[config.mk]
export PLATFORM = asap7
export DESIGN_NAME = ped_crossing_panel
export DESIGN_NICKNAME = d
export VERILOG_FILES = /design/src/rtl/ped_crossing_panel.sv
export SDC_FILE = /design/constraint.sdc
export NUM_CORES = 1
export LEC_CHECK = 0
export BUFFER_PORTS_ARGS = -buffer_cell BUFx4_ASAP7_75t_R
export CORE_MARGIN = 2
export CORE_UTILIZATION = 50
export CORNER = TC
export DETAILED_ROUTE_END_ITERATION = 8
export PLACE_DENSITY_LB_ADDON = 0.25
export SETUP_SLACK_MARGIN = 5.0
export SLEW_MARGIN = 40
export SYNTH_ARGS = -nofsm -noshare
export SYNTH_HDL_FRONTEND = slang
export SYNTH_SLANG_ARGS = --single-unit
[constraint.sdc]
# times in ps, capacitances in fF
create_clock -name clk -period 300 [get_ports clk]
set_clock_uncertainty 5 [all_clocks]
set_input_delay 15 -clock clk [delete_from_list [all_inputs] [get_ports clk]]
set_output_delay 15 -clock clk [all_outputs]
set_load 5 [all_outputs]
[src/rtl/ped_crossing_panel.sv]
// ped_crossing_panel
// Pedestrian-side companion to the traffic light controller. It debounces the
// raw crossing button, requests a shortened green from the controller, and
// drives the WALK / DON'T WALK lamps plus a two-digit BCD countdown taken from
// the controller's clock. Pedestrians cross while the vehicle light is red.
//
// Ports
//   clk           in   system clock
//   rst_n         in   asynchronous active-low reset
//   button        in   raw bouncy push button, active-high, asynchronous
//   red/yellow/green in vehicle lights from the controller (clk domain)
//   clock[7:0]    in   controller countdown, unsigned
//   pass_request  out  ask controller to shorten green
//   walk          out  WALK lamp
//   dont_walk     out  DON'T WALK lamp (flashes during clearance)
//   req_pending   out  "request registered" indicator
//   fault         out  more than one vehicle light high this cycle
//   cnt_tens/ones out  BCD countdown digits
//   cnt_blank     out  display blank
//
// State  | meaning
// IDLE   | no request, DON'T WALK solid
// WAIT   | request registered, waiting for red to start
// WALK   | pedestrians may cross
// CLEAR  | crossing closing, DON'T WALK flashing
module ped_crossing_panel #(
  parameter int DEBOUNCE_CYCLES = 4,
  parameter int MIN_WALK        = 5,
  parameter int CLEAR_TIME      = 3,
  parameter int FLASH_HALF      = 2
) (
  input  logic       clk,
  input  logic       rst_n,
  input  logic       button,
  input  logic       red,
  input  logic       yellow,
  input  logic       green,
  input  logic [7:0] clock,
  output logic       pass_request,
  output logic       walk,
  output logic       dont_walk,
  output logic       req_pending,
  output logic       fault,
  output logic [3:0] cnt_tens,
  output logic [3:0] cnt_ones,
  output logic       cnt_blank
);

  localparam int DW = $clog2(DEBOUNCE_CYCLES + 1);
  localparam int FW = $clog2(FLASH_HALF + 1);

  typedef enum logic [1:0] {S_IDLE, S_WAIT, S_WALK, S_CLEAR} state_t;

  state_t        state, state_nx;
  logic          sync1, sync2;
  logic          btn_state;
  logic [DW-1:0] deb_cnt;
  logic          press;
  logic          red_prev;
  logic          pend, pend_nx;
  logic [FW-1:0] flash_cnt, flash_cnt_nx;
  logic          flash_lvl, flash_lvl_nx;

  logic          fault_c;
  logic          red_rise;
  logic          show;
  logic [6:0]    clamp;
  logic [3:0]    tens_c, ones_c;

  // Button synchronizer and debounce. press is a registered one-cycle pulse
  // on an accepted 0->1 change, so the FSM sees it one edge after acceptance.
  always_ff @(posedge clk or negedge rst_n) begin
    if (!rst_n) begin
      sync1     <= 1'b0;
      sync2     <= 1'b0;
      btn_state <= 1'b0;
      deb_cnt   <= '0;
      press     <= 1'b0;
    end else begin
      sync1 <= button;
      sync2 <= sync1;
      press <= 1'b0;
      if (sync2 == btn_state) begin
        deb_cnt <= '0;
      end else if (deb_cnt == DW'(DEBOUNCE_CYCLES - 1)) begin
        btn_state <= sync2;
        deb_cnt   <= '0;
        press     <= sync2;
      end else begin
        deb_cnt <= deb_cnt + DW'(1);
      end
    end
  end

  // All-dark is legal; only two or more simultaneous lights is a fault.
  assign fault_c  = (red & yellow) | (red & green) | (yellow & green);
  assign red_rise = red & ~red_prev;

  always_comb begin
    state_nx     = state;
    pend_nx      = pend;
    flash_cnt_nx = flash_cnt;
    flash_lvl_nx = flash_lvl;
    if (fault_c) begin
      state_nx = S_IDLE;
      pend_nx  = 1'b0;
    end else begin
      case (state)
        S_IDLE: begin
          if (press) begin
            if (red && (clock > 8'(MIN_WALK))) state_nx = S_WALK;
            else                               state_nx = S_WAIT;
          end
        end
        S_WAIT: begin
          if (red_rise) state_nx = S_WALK;
        end
        S_WALK: begin
          if (!red)                            state_nx = S_IDLE;
          else if (clock <= 8'(CLEAR_TIME))    state_nx = S_CLEAR;
        end
        S_CLEAR: begin
          // A press in the same cycle red falls still counts.
          if (!red) begin
            state_nx = (pend || press) ? S_WAIT : S_IDLE;
            pend_nx  = 1'b0;
          end else if (press) begin
            pend_nx = 1'b1;
          end
        end
        default: state_nx = S_IDLE;
      endcase
    end

    // Flash phase restarts lit on every entry into CLEAR.
    if (state_nx == S_CLEAR) begin
      if (state != S_CLEAR) begin
        flash_cnt_nx = '0;
        flash_lvl_nx = 1'b1;
      end else if (flash_cnt == FW'(FLASH_HALF - 1)) begin
        flash_cnt_nx = '0;
        flash_lvl_nx = ~flash_lvl;
      end else begin
        flash_cnt_nx = flash_cnt + FW'(1);
      end
    end
  end

  assign show  = (state_nx == S_WALK) || (state_nx == S_CLEAR);
  assign clamp = (clock > 8'd99) ? 7'd99 : clock[6:0];

  always_comb begin
    tens_c = 4'(clamp / 7'd10);
    ones_c = 4'(clamp % 7'd10);
  end

  always_ff @(posedge clk or negedge rst_n) begin
    if (!rst_n) begin
      state        <= S_IDLE;
      red_prev     <= 1'b0;
      pend         <= 1'b0;
      flash_cnt    <= '0;
      flash_lvl    <= 1'b0;
      pass_request <= 1'b0;
      walk         <= 1'b0;
      dont_walk    <= 1'b1;
      req_pending  <= 1'b0;
      fault        <= 1'b0;
      cnt_tens     <= 4'd0;
      cnt_ones     <= 4'd0;
      cnt_blank    <= 1'b1;
    end else begin
      state        <= state_nx;
      red_prev     <= red;
      pend         <= pend_nx;
      flash_cnt    <= flash_cnt_nx;
      flash_lvl    <= flash_lvl_nx;
      // Never request during red/yellow: the controller would read it as
      // "end red now".
      pass_request <= (state_nx == S_WAIT) && green;
      req_pending  <= (state_nx == S_WAIT);
      walk         <= (state_nx == S_WALK);
      fault        <= fault_c;
      if (state_nx == S_WALK)       dont_walk <= 1'b0;
      else if (state_nx == S_CLEAR) dont_walk <= flash_lvl_nx;
      else                          dont_walk <= 1'b1;
      cnt_blank <= ~show;
      cnt_tens  <= show ? tens_c : 4'd0;
      cnt_ones  <= show ? ones_c : 4'd0;
    end
  end

endmodule

==> impl_metrics.env, run 1 <==
export IMPL_gr_usage_m3_pct=8.678
export IMPL_cts_buffer_depth=2
export IMPL_layout_common_cells="29 x INVx1, 28 x DFFASRHQNx1, 28 x TIEHIx1"
export IMPL_insertion_delay_ps=54
export IMPL_yosysTopAreaCellShare_pct=45.41
export IMPL_cts_tree="built"
export IMPL_firstDrtPassIters=2
export IMPL_hp_class="in -> reg"
export IMPL_busiest_layer="M2"
export IMPL_final_common_cell="INVx1"
export IMPL_synthCells=166
export IMPL_grt_util_m4_pct=1.560
export IMPL_grt_pass1_vias=1602
export IMPL_grt_total_usage_pct=4.191
export IMPL_die_x_um=10.84
export IMPL_clk_pin_slew_ps=49
export IMPL_gp_congestion=0.5317
export IMPL_hold_viol=0
export IMPL_endpoint_kind="flop"
export IMPL_synth_compound_area_share_pct=18.03
export IMPL_min_delay_start="clock[2]"
export IMPL_worstSetupPathType="reg -> reg"
export IMPL_synth_area_leaders="DFFASRHQNx1 45%, INVx1 5.4%, AND3x1 3.7%, NOR2x1 3.7%, NAND2x1 3.4%"
export IMPL_grt_max_degree=29
export IMPL_setup_viol=0
export IMPL_ir_drop_v=0.002096
export IMPL_antenna_cells=0
export IMPL_fin_util_pct=67.87
export IMPL_worst_r2r_path_depth=6
export IMPL_grt_pass1_wl_um=687
export IMPL_cts_sinks=28
export IMPL_syn_cell_area_um2=23.37
export IMPL_synthArstFlopShare_pct=100.0
export IMPL_synth_adder_area_share_pct=1.123
export IMPL_power_total_mw=0.2216
export IMPL_die_area_um2=117.4
export IMPL_synth_comb_area_leader="simple AND/OR/NAND/NOR gates"
export IMPL_slew_violations=0
export IMPL_r2r_end="flash_lvl"
export IMPL_synth_simple_area_share_pct=23.58
export IMPL_core_um2=43.74
export IMPL_cts_resized=0
export IMPL_synth_seq_cells=28
export IMPL_r2r_slack_ps=27
export IMPL_worst_slew_pin_slew_ps=122.0
export IMPL_worstPathArrival_ps=310
export IMPL_required_ps=337
export IMPL_dpl_hpwl_um=330
export IMPL_overflow=0
export IMPL_crit_fanout=4
export IMPL_wl_per_cell_um=1.433
export IMPL_holdPathEnd="cnt_ones[0]"
export IMPL_status="completed"
export IMPL_drive_above_1_share_pct=33.47
export IMPL_yosys_area_share_xor_xnor_pct=2.745
export IMPL_grt_use_m2_pct=8.959
export IMPL_yosysSeqAreaShare_pct=45.41
export IMPL_fmax_mhz=3657
export IMPL_power_density_nw_per_um2=7465
export IMPL_yosysWarnings=1
export IMPL_holdPathStages=3
export IMPL_rows=24
export IMPL_port_buffers=27
export IMPL_htree_levels=1
export IMPL_drt_first_iter_violations=39
export IMPL_vias_per_cell=5.901
export IMPL_startpoint_type="flop"
export IMPL_max_cap_violations=0
export IMPL_synth_distinct_cells=33
export IMPL_drc_errors=0
export IMPL_io_pins=28
export IMPL_fin_nets=251
export IMPL_synth_ff_type="DFFASRHQNx1"
export IMPL_hold_ws_ps=2.502
export IMPL_cts_root_buf="BUFx2"
export IMPL_postRouteAntennaNets=0
export IMPL_cts_buffers=3
export IMPL_vias=1676
export IMPL_r2r_start="press"
export IMPL_grt_setup_unrepaired="false"
export IMPL_drt_total_wl_um=407
export IMPL_slew_headroom_pct=61.89
export IMPL_die_y_um=10.84
export IMPL_start_util_pct=53.43
export IMPL_areaGrowthSynthToFinish_pct=27.01
export IMPL_synth_top_area_cell="DFFASRHQNx1"
export IMPL_synth_area_per_cell_um2=0.1408
export IMPL_power_leakage_nw=22.59
export IMPL_finalCritPeriodShare_pct=91.15
export IMPL_fin_tns_setup_ps=0
export IMPL_finalCriticalPeriod_ps=273.4
[metal layers]
metal  wire (um)  part of all wire (%)
M3           213                    52
M5            10                   2.5
M4            31                   7.6
M7             0                     0
M2           152                    37
M6             0                     0
[per-stage QoR]
| step | setup slack, ps | cells | instance area (um^2) |
|---|---|---|---|
| global route | 23.14 | 284 | 29.68 |
| finish | 26.56 | 284 | 29.68 |
| floorplan | 31.76 | 193 | 24.55 |
| global placement | 24.95 | 264 | 28.21 |
| CTS | 12.41 | 283 | 29.60 |
| detailed placement | 16.78 | 264 | 28.21 |
[power by group]
| part | switching (mW) | leakage [nW] | internal [mW] |
|---|---|---|---|
| clock | 0.0323 | 0.281 | 0.0119 |
| combinational | 0.0385 | 17.9 | 0.0390 |
| sequential | 0.00967 | 4.45 | 0.0903 |
| total | 0.0804 | 22.6 | 0.141 |
[synth_stat cells, drive strengths merged (2+ instances only)]
cell	number
INV	30
DFFASRHQN	28
AND3	10
NOR2	10
NAND2	9
OR3	9
AO21	7
AND2	6
AND4	6
AOI21	6
BUF	6
OA21	6
OA211	5
OAI21	4
OR4	4
AO32	3
OR2	3
MAJ	2
XNOR2	2
XOR2	2
[sequential cells by signal, summed over array words and instances (netlist names)]
| register | cells |
|---|---|
| sync1 | 1 |
| dont_walk | 1 |
| cnt_blank | 1 |
| pass_request | 1 |
| cnt_ones | 4 |
| walk | 1 |
| sync2 | 1 |
| pend | 1 |
| req_pending | 1 |
| flash_lvl | 1 |
| fault | 1 |
| deb_cnt | 3 |
| cnt_tens | 4 |
| flash_cnt | 2 |
| state | 2 |
| red_prev | 1 |
| btn_state | 1 |
| press | 1 |
[cell type report]
type,count,area [um^2]
clock buffer,3,0.2187
tap,48,1.400
fill,254,14.06
sequential,28,10.61
timing repair buffer,45,4.112
tie,28,1.225
clock inverter,1,0.07290
multi-input combinational,101,10.63
inverter,30,1.414
[worst max-delay path, stage by stage, from the launching register on]
cell and delay, ps:
DFFASRHQNx1 83, INVx1 19, AND4x2 42, AO211x2 25, AO22x1 35, OR5x1 31
OA21x2 23
[what timing repair did]
action,4_1_cts,5_1_grt
setup endpoints to repair,0,2
hold buffers,15,0
setup buffers,0,1
endpoints found under the hold margin,36,0
[logic make-up after synthesis]
group / count (synthesis)
DFF: 28
xor gates and xnor gates: 4
adders and majority gates: 2
buffers and inverters: 36
and+or+nand+nor: 59
other: 1
AOI/OAI and AO/OA: 36
[worst max-delay path by stage]
stage                  start        end  depth (start not counted)
floorplan           state[0]  dont_walk                          6
global placement    state[0]  dont_walk                          6
detailed placement  state[0]  dont_walk                          6
CTS                 state[0]  dont_walk                          6
global route           press  flash_lvl                          6
finish                 press  flash_lvl                          6
Power figures use the tool's default switching activity.
==> run 2: changes to the inputs <==
Settings changed: BUFFER_PORTS_ARGS -buffer_cell BUFx4_ASAP7_75t_R to unset, DONT_BUFFER_PORTS set to 1.
==> impl_metrics.env, run 2 (same netlist as run 1, synthesis figures left out) <==
export IMPL_wl_per_cell_um=1.570
export IMPL_r2r_end="cnt_tens[2]"
export IMPL_fmax_mhz=3495
export IMPL_power_total_mw=0.2161
export IMPL_combPwrFrac_pct=33.2
export IMPL_r2r_slack_ps=14
export IMPL_intPower_mw=0.1380
export IMPL_switchingPower_mw=0.07805
export IMPL_pwr_share_clk_pct=20.4
export IMPL_core_um2=43.74
export IMPL_crit_buf_inv=2
export IMPL_worst_r2r_path_depth=6
export IMPL_slew_violations=0
export IMPL_startpoint_type="flop"
export IMPL_grt_max_degree=27
export IMPL_max_cap_violations=0
export IMPL_power_share_switching_pct=36.13
export IMPL_cts_root_buf="BUFx2"
export IMPL_die_x_um=10.84
export IMPL_dpl_hpwl_um=322.7
export IMPL_crit_fanout=8
export IMPL_finalCriticalPeriod_ps=286.1
export IMPL_worstSetupPathType="reg -> reg"
export IMPL_drt_first_iter_violations=68
export IMPL_cpPeakStageDelay_ps=88
export IMPL_worstPathArrival_ps=334
export IMPL_clk_pin_slew_ps=48
export IMPL_postRouteAntennaNets=0
export IMPL_areaGrowthSynthToFinish_pct=21.58
export IMPL_min_delay_start="clock[6]"
export IMPL_grt_total_usage_pct=4.599
export IMPL_crit_top_cell="AO21x1"
export IMPL_antenna_cells=0
export IMPL_wirelength_m2_um=150
export IMPL_cts_buffer_depth=2
export IMPL_gp_congestion=0.5302
export IMPL_cts_tree="built"
export IMPL_setup_viol=0
export IMPL_htree_levels=1
export IMPL_holdPathEnd="state[0]"
export IMPL_cts_buffers=3
export IMPL_required_ps=348
export IMPL_die_y_um=10.84
export IMPL_start_util_pct=53.43
export IMPL_finalCritPeriodShare_pct=95.37
export IMPL_insertion_delay_ps=53
export IMPL_dr_wl_m3_um=225
export IMPL_cpLargestDelayFamily="compound AO/OA/AOI/OAI gates"
export IMPL_vias=1672
export IMPL_slew_headroom_pct=66.24
export IMPL_power_leakage_nw=19.30
export IMPL_port_buffers=0
export IMPL_slowest_stage="DFFASRHQNx1"
export IMPL_cp_cell_sequence="INVx1 -> AO21x1 -> NAND2x1 -> AO21x1 -> INVx8 -> OA211x2"
export IMPL_grt_pass1_wl_um=731
export IMPL_endpoint_kind="flop"
export IMPL_worst_slew_pin_slew_ps=108.0
export IMPL_firstDrtPassIters=2
export IMPL_cts_resized=0
export IMPL_hold_viol=0
export IMPL_holdPathStages=3
export IMPL_overflow=0
export IMPL_layout_common_cells="40 x BUFx2, 29 x INVx1, 28 x DFFASRHQNx1, 28 x TIEHIx1"
export IMPL_power_density_nw_per_um2=7603
export IMPL_r2r_start="state[1]"
export IMPL_cts_sinks=28
export IMPL_seqPwrFrac_pct=46.3
export IMPL_ir_drop_v=0.002060
export IMPL_fin_nets=244
export IMPL_io_pins=28
export IMPL_die_area_um2=117.4
export IMPL_wl_m4_um=49
export IMPL_status="completed"
export IMPL_final_common_cell="BUFx2"
export IMPL_grt_pass1_vias=1575
export IMPL_rows=24
export IMPL_drc_errors=0
export IMPL_vias_per_cell=6.036
export IMPL_reg_top3="cnt_ones: 4 flops, cnt_tens: 4 flops, deb_cnt: 3 flops"
export IMPL_drt_total_wl_um=435
export IMPL_grt_setup_unrepaired="false"
export IMPL_fin_tns_setup_ps=0
export IMPL_drive_above_1_share_pct=31.44
export IMPL_hp_class="in -> reg"
[run 2: changes by cell type in the layout (fill, tap and decap cells not counted), sizes merged]
cell	previous run	this run
BUF	48	41
[run 2: worst max-delay path by stage]
stage          startpoint     endpoint  slack [ps]  cells past startpoint
6_report         state[1]  cnt_tens[2]          14                      6
3_3_place_gp     state[0]    dont_walk          24                      6
2_1_floorplan    state[0]    dont_walk          32                      6
5_1_grt          state[1]  cnt_tens[2]           9                      6
4_1_cts          state[0]    dont_walk          10                      6
3_5_place_dp     state[0]    dont_walk          14                      6
[run 2: per-layer routing]
layer,GRT usage (%),part of all wire (%),up-vias
M7,0,0,-
M6,0,0,0
M5,1.262,2.3,0
M4,1.959,11,15
M3,9.465,52,105
M2,9.599,34,896
M1,-,-,656
[run 2: per-stage QoR]
stage          setup WS [ps]  hold WS (ps)  std cells  instance area, um^2  util, %
3_3_place_gp           23.71        -13.43        235                25.28    57.80
6_report               13.88         1.006        277                28.42    64.97
2_1_floorplan          31.76        -16.67        193                24.55        -
4_1_cts                10.18       0.06728        275                28.20    64.47
5_1_grt                8.510        0.2951        277                28.42    64.97
3_5_place_dp           14.07        -13.58        235                25.28    57.80
[run 2: layout make-up]
| type | count | area (um^2) |
|---|---|---|
| fillers | 230 | 15.32 |
| multi-input cells | 101 | 10.63 |
| flip-flops and latches | 28 | 10.61 |
| repair buffers | 38 | 2.843 |
| inverters | 30 | 1.414 |
| well taps | 48 | 1.400 |
| tie cells | 28 | 1.225 |
| clock buffers | 3 | 0.2187 |
| clock inverters | 1 | 0.07290 |
[run 2: power by group through the flow]
stage / Combinational, mW / Sequential, mW / Clock (mW)
after floorplan: 0.0584 / 0.102 / 0
after global placement: 0.0568 / 0.103 / 0
after detailed placement: 0.0581 / 0.104 / 0
after CTS: 0.0699 / 0.101 / 0.0444
after global routing: 0.0753 / 0.101 / 0.0478
final: 0.0718 / 0.100 / 0.0441
[run 2: worst register-to-register path, stage by stage, from the launching register on]
cell and delay, ps:
DFFASRHQNx1 88, INVx1 31, AO21x1 31, NAND2x1 15, AO21x1 60, INVx8 18, OA211x2 41
[run 2: what timing repair did]
| item | CTS | global route |
|---|---|---|
| hold buffers | 36 | 1 |
| setup endpoints to repair | 0 | 5 |
| endpoints found under the hold margin | 45 | 1 |
| setup buffers | 0 | 1 |
==> run 3: changes to the inputs <==
Clock period 300 ps to 270 ps, I/O delays scaled along.
==> impl_metrics.env, run 3 (same netlist as run 1, synthesis figures left out) <==
export IMPL_status="finished, violations left"
export IMPL_violations="setup timing"
export IMPL_die_x_um=10.84
export IMPL_areaGrowthSynthToFinish_pct=24.76
export IMPL_required_ps=301
export IMPL_core_um2=43.74
export IMPL_fin_nets=252
export IMPL_die_y_um=10.84
export IMPL_htree_levels=1
export IMPL_min_delay_start="clock[0]"
export IMPL_crit_path_end="flash_lvl"
export IMPL_r2r_slack_ps=-1
export IMPL_cts_root_buf="BUFx2"
export IMPL_power_density_nw_per_um2=8415
export IMPL_r2r_start="state[0]"
export IMPL_finalCriticalPeriod_ps=271.3
export IMPL_fill_cells=244
export IMPL_ir_drop_v=0.002475
export IMPL_cpPeakStageDelay_ps=80
export IMPL_dpl_hpwl_um=327.4
export IMPL_drc_errors=0
export IMPL_drt_total_wl_um=470
export IMPL_worstPathArrival_ps=302
export IMPL_clk_pin_slew_ps=50
export IMPL_cts_tree="built"
export IMPL_slew_headroom_pct=64.24
export IMPL_dr_wl_m3_um=246
export IMPL_hold_ws_ps=2.479
export IMPL_endpoint_kind="flop"
export IMPL_fin_ws_ps=-1.267
export IMPL_grt_pass1_vias=1598
export IMPL_worst_r2r_path_depth=6
export IMPL_slew_violations=0
export IMPL_grt_total_usage_pct=4.669
export IMPL_final_common_cell="BUFx2"
export IMPL_hold_viol=0
export IMPL_max_cap_violations=0
export IMPL_wirelength_m2_um=168
export IMPL_firstDrtPassIters=2
export IMPL_antenna_cells=0
export IMPL_vias=1772
export IMPL_wl_per_cell_um=1.649
export IMPL_postRouteAntennaNets=0
export IMPL_gp_congestion=0.5363
export IMPL_cts_sinks=28
export IMPL_insertion_delay_ps=52
export IMPL_port_buffers=0
export IMPL_finalCritPeriodShare_pct=100.5
export IMPL_fmax_mhz=3686
export IMPL_setup_viol=1
export IMPL_postLayoutCellArea_um2=29.16
export IMPL_multi_input_area_um2=10.64
export IMPL_r2r_end="flash_lvl"
export IMPL_layout_common_cells="40 x BUFx2, 28 x DFFASRHQNx1, 28 x TIEHIx1"
export IMPL_grt_setup_unrepaired="true"
export IMPL_cts_buffer_depth=2
export IMPL_drt_first_iter_violations=27
export IMPL_startpoint_type="flop"
export IMPL_die_area_um2=117.4
export IMPL_start_util_pct=53.43
export IMPL_slowest_stage="DFFASRHQNx1"
export IMPL_power_leakage_nw=21.09
export IMPL_io_pins=28
export IMPL_wl_m4_um=41
export IMPL_seq_area_um2=10.61
export IMPL_power_total_mw=0.2454
export IMPL_dpl_cell_area_um2=25.44
export IMPL_grt_pass1_wl_um=751
export IMPL_reg_top3="cnt_ones: 4 flops, cnt_tens: 4 flops, deb_cnt: 3 flops"
export IMPL_overflow=0
export IMPL_rows=24
export IMPL_cts_buffers=3
export IMPL_critPathLaunch="state[0]"
export IMPL_vias_per_cell=6.218
export IMPL_fin_tns_setup_ps=-1.267
export IMPL_worst_slew_pin_slew_ps=114.4
export IMPL_drive_above_1_share_pct=35.02
export IMPL_place_ws_ps=-4.430
export IMPL_hp_class="in -> reg"
export IMPL_crit_fanout=4
export IMPL_grt_max_degree=28
export IMPL_worstSetupPathType="reg -> reg"
export IMPL_cp_cell_sequence="BUFx3 -> AND4x2 -> AO211x2 -> AO22x2 -> OR5x1 -> OA21x2"
run 3: critical path, delay by kind of cell (launching register included):
family	cells	cell delay, ps
flip-flops	1	80
AND/OR/NAND/NOR	2	64
buffers and inverters	1	27
AO/OA/AOI/OAI	3	77
run 3: how the worst min path moves through the flow:
stage                     cells after the start     endpoint  slack (ps)
final                                         5  cnt_ones[0]           2
after global routing                          3        fault         0.2
after CTS                                     3  cnt_tens[3]         0.2
after detailed placement                      0    cnt_blank         -15
after global placement                        0    cnt_blank         -14
after floorplan                               0    cnt_blank         -18
run 3: routing by layer:
layer / up-vias / part of all wire (%) / global-route usage [%]
M5: 0 / 3.0 / 1.159
M1: 672 / - / -
M7: - / 0 / 0
M4: 15 / 8.7 / 1.693
M3: 97 / 52 / 9.465
M6: 0 / 0 / 0
M2: 988 / 36 / 10.29
run 3: power by group:
part | internal (mW) | leakage (nW) | switching, mW | total, mW
registers | 0.100 | 4.45 | 0.0110 | 0.111
clock network | 0.0132 | 0.281 | 0.0362 | 0.0494
logic | 0.0428 | 16.4 | 0.0419 | 0.0847
run 3: final cells by class:
type | count | share of cell area, %
Multi-Input combinational cell | 101 | 36.50
Clock inverter | 1 | 0.2500
Timing Repair Buffer | 46 | 12.15
Tie cell | 28 | 4.200
Tap cell | 48 | 4.800
Inverter | 30 | 4.950
Clock buffer | 3 | 0.7500
Sequential cell | 28 | 36.40
run 3: repair_timing:
| item | in CTS | in global routing |
|---|---|---|
| gates resized for setup | 1 | 1 |
| endpoints found under the hold margin | 47 | 2 |
| pin swaps | 2 | 6 |
| setup endpoints to repair | 9 | 8 |
| hold buffers | 35 | 2 |
| setup buffers | 4 | 4 |
run 3: metrics by stage:
step                      cells  util, %
after floorplan             193        -
after global placement      236    58.17
after detailed placement    236    58.17
after CTS                   279    65.50
after global routing        285    66.67
final                       285    66.67
